===== src/rtl/dual_sram.sv =====
// dual_sram: true dual-port DEPTH x WIDTH synchronous SRAM, port A wins same-address writes.
// Define DUAL_SRAM_FWD_EN for cross-port write-to-read forwarding; default is read-before-write.
module dual_sram #(
  parameter int WIDTH      = 8,
  parameter int DEPTH      = 8,
  parameter int ADDR_WIDTH = $clog2(DEPTH)
) (
  input  logic                  clk,
  input  logic                  reset,
  input  logic                  chip_sel,
  input  logic                  read_ena_a,
  input  logic [ADDR_WIDTH-1:0] address_a,
  input  logic [WIDTH-1:0]      data_in_a,
  output logic [WIDTH-1:0]      data_out_a,
  input  logic                  read_ena_b,
  input  logic [ADDR_WIDTH-1:0] address_b,
  input  logic [WIDTH-1:0]      data_in_b,
  output logic [WIDTH-1:0]      data_out_b
);
  logic [WIDTH-1:0] mem [DEPTH];
  logic             ok_a, ok_b, wr_a, wr_b;
  logic [WIDTH-1:0] rd_a, rd_b;
  always_comb begin
    ok_a = int'(address_a) < DEPTH;
    ok_b = int'(address_b) < DEPTH;
    wr_a = chip_sel & ~read_ena_a & ok_a;
    wr_b = chip_sel & ~read_ena_b & ok_b;
    rd_a = ok_a ? mem[address_a] : '0;
    rd_b = ok_b ? mem[address_b] : '0;
`ifdef DUAL_SRAM_FWD_EN
    rd_a = (ok_a && wr_b && address_b == address_a) ? data_in_b : rd_a;
    rd_b = (ok_b && wr_a && address_a == address_b) ? data_in_a : rd_b;
`endif
  end
  always_ff @(posedge clk) begin
    if (!reset) begin
      for (int i = 0; i < DEPTH; i++) mem[i] <= '0;
      data_out_a <= '0;
      data_out_b <= '0;
    end else if (chip_sel) begin
      if (read_ena_a) data_out_a <= rd_a;
      if (read_ena_b) data_out_b <= rd_b;
      // A is assigned last so it overrides B on a same-address collision
      if (wr_b) mem[address_b] <= data_in_b;
      if (wr_a) mem[address_a] <= data_in_a;
    end
  end
endmodule


===== config.mk =====
export PLATFORM = ihp-sg13g2
export DESIGN_NAME = dual_sram
export DESIGN_NICKNAME = d
export VERILOG_FILES = /design/src/rtl/dual_sram.sv
export SDC_FILE = /design/constraint.sdc
export NUM_CORES = 1
export LEC_CHECK = 0
export ABC_AREA = 0
export ABC_CLOCK_PERIOD_IN_PS = 1250
export BUFFER_PORTS_ARGS = -buffer_cell sg13g2_buf_1
export CORE_AREA = 25 25 166 169
export DETAILED_ROUTE_END_ITERATION = 16
export DIE_AREA = 0 0 191 194
export PLACE_DENSITY = 0.66
export SLEW_MARGIN = 20
export SYNTH_ARGS = -nofsm -noshare
export SYNTH_HDL_FRONTEND = slang
export SYNTH_SLANG_ARGS = --single-unit

===== constraint.sdc =====
create_clock -name clk -period 1.25 [get_ports clk]
set_input_delay 0.0625 -clock clk [delete_from_list [all_inputs] [get_ports clk]]
set_output_delay 0.0625 -clock clk [all_outputs]
set_load 0.01 [all_outputs]

==> results of run 1 <==
[per-layer routing]
layer | wire (um) | share of wire | global-route usage | vias to the layer above
Metal1 | - | - | - | 2435
Metal2 | 11530 | 0.48 | 0.2121 | 2329
Metal3 | 11120 | 0.46 | 0.1452 | 225
Metal4 | 1457 | 0.060 | 0.007241 | 2
Metal5 | 18 | 0.00075 | 0 | -
[metrics by stage]
step / total power [uW] / setup WS [ps]
after global placement: 4183 / -10.40
after floorplan: 4004 / 311.8
after detailed placement: 4192 / -30.59
after CTS: 6965 / 272.7
final: 6938 / 184.5
after global routing: 7132 / 185.2
[power groups by stage]
stage	clock network, uW	registers, uW	logic [uW]
CTS	2780	3640	545
floorplan	0	3650	352
global placement	0	3660	519
finish	2740	3640	556
global route	2880	3640	606
detailed placement	0	3670	526
[area by class of cell]
type	count	area, um^2	area share
sequential	80	3919	0.3482
tie	80	580.6	0.05159
timing repair buffer	149	1263	0.1122
inverter	15	81.65	0.007255
multi-input combinational	398	4661	0.4142
clock buffer	17	749.3	0.06658
[worst reg2reg max path: stages (launching register included)]
cell and delay (ps):
dfrbpq_1 230, mux4_1 190, nand2b_1 70, nand4_1 160, a21oi_1 90
[cell usage after synthesis, drive strengths merged, types with 7 or more instances]
master	instances
mux2	38
mux4	12
nand3b	7
a21o	9
nand2b	10
and2	37
dfrbpq	80
inv	15
a221oi	15
nor3	9
nand3	58
a22oi	65
nand2	10
a21oi	75
o21ai	23
nor2b	9
buf	53
nor2	11
[flip-flops by register name, summed over array words and instances (netlist names)]
name,cells
data_out_b,8
data_out_a,8
mem,64
[placed cells by master, fill, tap and decap left out, drive strengths merged, types with 11 or more instances in the layout]
cell type and n:
mux2 38, nor2 11, buf 158, dfrbpq 80
mux4 12, and2 37, a221oi 15, nand3 58
o21ai 23, a21oi 75, inv 15, a22oi 65
tiehi 80
[how the worst min path moves through the flow]
stage                 to  slack [ps]  cells past startpoint    startpoint
5_1_grt        mem[6][2]          60                      3  data_in_b[2]
2_1_floorplan  mem[3][1]         190                      1  data_in_a[1]
6_report       mem[6][2]          50                      3  data_in_b[2]
4_1_cts        mem[6][2]          30                      3  data_in_b[2]
3_3_place_gp   mem[7][5]         270                      2  data_in_a[5]
3_5_place_dp   mem[7][4]         270                      2  data_in_a[4]
[cells by family after synthesis]
kind of cell | after synthesis | synth area share
AND/OR/NAND/NOR | 161 | 0.1698
buffers and inverters | 68 | 0.06777
other | 1 | 0.0007881
multiplexers | 50 | 0.1245
AO/OA/AOI/OAI | 187 | 0.2115
flip-flops | 80 | 0.4256
[what timing repair did]
item,CTS,global route
setup buffers,0,0
hold endpoints to repair,8,0
hold buffers,8,0
resized for setup,0,0
==> out/qor.csv, run 1 <==
metric,value,unit
Area contributors post-synth,"dfrbpq_1 (43%), a22oi_1 (7.7%), mux2_1 (7.5%), a21oi_1 (7.0%), nand3_1 (5.7%)",
Leak Pwr,0.5853,uW
"critical path, cell by cell",buf_1 -> buf_2 -> nor2b_1 -> nand3b_1 -> buf_1 -> nand3_1 -> a22oi_1,
capture point of the worst reg-to-reg path,data_out_a[4],
Die Width,191,um
Final TNS setup,0,ps
WL/cell,32.64,um
Most used DFF post-synth,dfrbpq_1,
Final Util,0.5741,
Worst-path clk slew,30,ps
fraction of layout cells with a size suffix above 1,0.07984,
residual DRC count,0,
CTS tree,done,
Least-Margin Pin Slew,356.6,ps
Syn. warnings,1,
Achievable Freq,938.5,MHz
slowest CP cell,nor2b_1,
CP endpoint kind,flip-flop,
Int Power,5730,uW
Avg Vias per Cell,6.754,
number of global-route vias before repair,5048,
post-synth top area cell,dfrbpq_1,
skew final,4.335,ps
Startpoint Class,input port,
core area,19600,um^2
"most used cell, CP",buf_1,
GPL Wtd Cong,0.5161,
reg2reg path depth,4,
first-pass GRT wire length,36300,um
CTS H-tree depth,4,
worst vdd ir,0.01250,V
Ports,43,
FF-to-FF setup slack,400,ps
Vias,4991,
max-fanout violation count,1,
net switching power,1207,uW
GR Overflow Total,0,
sequential group share of total power,0.524,
Mapped Area,9212,um^2
Inst Count DP,714,
worst r2r src,mem[4][4],
Site Rows,37,
deepest clock path buffer count,2,
Worst EP required,1410,ps
Initial DRC Count,326,
clock share of power,0.396,
register bit count reported by yosys,80,
Inserted Diodes,0,
Max Cap Viol,0,
# Taps,0,
Worst slew margin,0.8578,
CP Data Arrival Time,1230,ps
Hold Slack,52.18,ps
global-route usage over all layers,0.08899,
Gate power share,0.080,
Pwr per Cell Area,616.4,nW/um^2
minimum clock period,1066,ps
Worst Path Max Fanout,8,
Post-Layout Inst Area,11250,um^2
status,finished with violations,
switch share,0.1740,
die area,37050,um^2
fill count,1054,
worst setup path category,input port to flip-flop,
initial antenna violation count,0,
sequential element share of the synthesized area,0.4256,
number of buffers created by CTS,17,
initial core utilization,0.4699,
endpoints failing setup,0,
"Slew Viols, Final",0,
DRT antenna net count,0,
Port Buffers,42,
clock tree sinks,80,
Syn Inst Count,547,
drt pass-1 iters,5,
crit share post-route,0.8524,
CP bufs+invs,3,
Levels on crit path,7,
post-synthesis average cell area,16.84,um^2
Cell variety after synth,31,
Nets,768,
overall routed net length,24120,um
Hold Path Class,input port to flip-flop,
DP Wirelength,19200,um
Finished Layout Cells,739,
dpl cell area,10370,um^2
unrepaired setup endpoints after global routing,false,
Worst-Skew Late Latency,300,ps
largest net degree at the start of global routing,17,
final hold vios,0,
failing checks,fanout limit,
Root Buffer Master,buf_8,
top-area cell type share of the netlist area,0.4256,
Crit path largest cell delay,300,ps
Crit. Startpoint,address_b[1],
critical path capture point,mem[1][0],
P&R area growth vs syn,22.18,%
cell family with most CP delay,simple AND/OR/NAND/NOR gates,
Chip Height,194,um
Note: power is estimated with default switching activity, not from simulation.
==> inputs of run 2 (changes only) <==
- SETUP_SLACK_MARGIN: default -> 0.2
==> run 2 against run 1 <==
- the run still ends with fanout limit unresolved
- core utilization is essentially flat
- worst hold slack lost 0.58 ps
- via count grew 1.0%
- final cell count is the same
- non-clock buffer count is the same
- largest power group unchanged
==> out/qor.csv, run 2 (synthesized netlist as in run 1, its figures left out) <==
metric,value,unit
capture point of the worst reg-to-reg path,data_out_a[4],
endpoints failing setup,0,
status,finished with violations,
Worst-Skew Late Latency,300,ps
first-pass GRT wire length,36300,um
Inserted Diodes,0,
Worst EP required,1410,ps
Worst Path Max Fanout,8,
CP Data Arrival Time,1220,ps
Avg Vias per Cell,6.823,
"commonest cells after routing, fill and taps aside","buf_1 (115), dfrbpq_1 (80), tiehi (80), a21oi_1 (71), a22oi_1 (65)",
Pwr per Cell Area,616.6,nW/um^2
worst setup path category,input port to flip-flop,
Die Width,191,um
drt pass-1 iters,5,
Least-Margin Pin Slew,352.9,ps
DP Wirelength,19200,um
Worst-path clk slew,30,ps
Achievable Freq,942.6,MHz
skew final,4.014,ps
unrepaired setup endpoints after global routing,false,
overall routed net length,24110,um
slowest CP cell,nor2b_1,
largest reg by FF count,mem,
initial antenna violation count,0,
Regs by FF count,"mem x64, data_out_a x8, data_out_b x8",
critical path capture point,mem[1][0],
"Slew Viols, Final",0,
Worst slew margin,0.8593,
Finished Layout Cells,739,
Crit. Startpoint,address_b[1],
"most used cell, CP",buf_1,
Largest register FFs,64,
Metal4 WL,1648,um
"Power, Total",6940,uW
"critical path, cell by cell",buf_1 -> buf_2 -> nor2b_1 -> nand3b_1 -> buf_1 -> nand3_1 -> a22oi_1,
Metal3 WL post-DR,11080,um
core area,19600,um^2
GR Overflow Total,0,
worst vdd ir,0.01254,V
Max Cap Viol,0,
Vias,5042,
Post-Layout Inst Area,11260,um^2
"commonest non-fill, non-tap cell in the layout",buf_1,
number of global-route vias before repair,5048,
Inst Count DP,714,
Root Buffer Master,buf_8,
CP endpoint kind,flip-flop,
Ports,43,
Leak Pwr,0.5854,uW
GPL Wtd Cong,0.5161,
final hold vios,0,
Final Util,0.5742,
WL/cell,32.62,um
number of buffers created by CTS,17,
failing checks,fanout limit,
DRT antenna net count,0,
CTS H-tree depth,4,
Site Rows,37,
Port Buffers,42,
# Taps,0,
CTS tree,done,
minimum clock period,1061,ps
wire length on Metal2,11330,um
max-fanout violation count,1,
P&R area growth vs syn,22.20,%
clock tree sinks,80,
pre-CTS setup slack,-30.59,ps
worst r2r src,mem[4][4],
Hold Path Class,input port to flip-flop,
fraction of layout cells with a size suffix above 1,0.08119,
initial core utilization,0.4699,
Initial DRC Count,327,
Crit path largest cell delay,300,ps
die area,37050,um^2
Worst Slack Setup Final,189.1,ps
Chip Height,194,um
Nets,768,
FF-to-FF setup slack,400,ps
residual DRC count,0,
Startpoint Class,input port,
dpl cell area,10370,um^2
largest net degree at the start of global routing,17,
deepest clock path buffer count,2,
global-route usage over all layers,0.08899,
crit share post-route,0.8487,
reg2reg path depth,4,
[run 2: critical path, delay by kind of cell]
family | cells | cell delay (ps)
and+or+nand+nor | 3 | 590
buffers and inverters | 3 | 490
AOI/OAI and AO/OA | 1 | 70
[run 2: per-layer routing]
| layer | track usage | share of wire | vias to the layer above |
|---|---|---|---|
| Metal1 | - | - | 2436 |
| Metal2 | 0.2121 | 0.47 | 2341 |
| Metal3 | 0.1452 | 0.46 | 256 |
| Metal4 | 0.007241 | 0.068 | 9 |
| Metal5 | 0 | 0.0019 | - |
[run 2: how the worst min path moves through the flow]
stage | start | to | slack, ps | cells past startpoint
final | data_in_b[2] | mem[6][2] | 50 | 3
after global routing | data_in_b[2] | mem[6][2] | 60 | 3
after CTS | data_in_b[2] | mem[6][2] | 30 | 3
after detailed placement | data_in_a[4] | mem[7][4] | 270 | 2
after global placement | data_in_a[5] | mem[7][5] | 270 | 2
after floorplan | data_in_a[1] | mem[3][1] | 190 | 1
[run 2: metrics by stage]
stage          hold slack, ps  TNS, ps
2_1_floorplan           191.7        0
3_3_place_gp            266.0   -21.21
3_5_place_dp            271.7   -160.4
4_1_cts                 29.93        0
5_1_grt                 55.98        0
6_report                51.60        0
[run 2: power breakdown]
part / internal (uW) / total (uW) / switching (uW)
Sequential: 3590 / 3640 / 50.6
Clock: 1910 / 2750 / 833
Combinational: 230 / 556 / 325
Total: 5730 / 6940 / 1210
[run 2: what timing repair did]
| item | in CTS | in global routing |
|---|---|---|
| resized for setup | 0 | 1 |
| hold buffers | 8 | 0 |
| setup endpoints to repair | 0 | 1 |
| setup buffers | 0 | 0 |
| endpoints found under the hold margin | 8 | 0 |
[run 2: layout make-up]
class | instances | area (um^2)
Fill cell | 1053 | 8346
Multi-Input combinational cell | 398 | 4661
Sequential cell | 80 | 3919
Timing Repair Buffer | 149 | 1265
Clock buffer | 17 | 749.3
Tie cell | 80 | 580.6
Inverter | 15 | 81.65
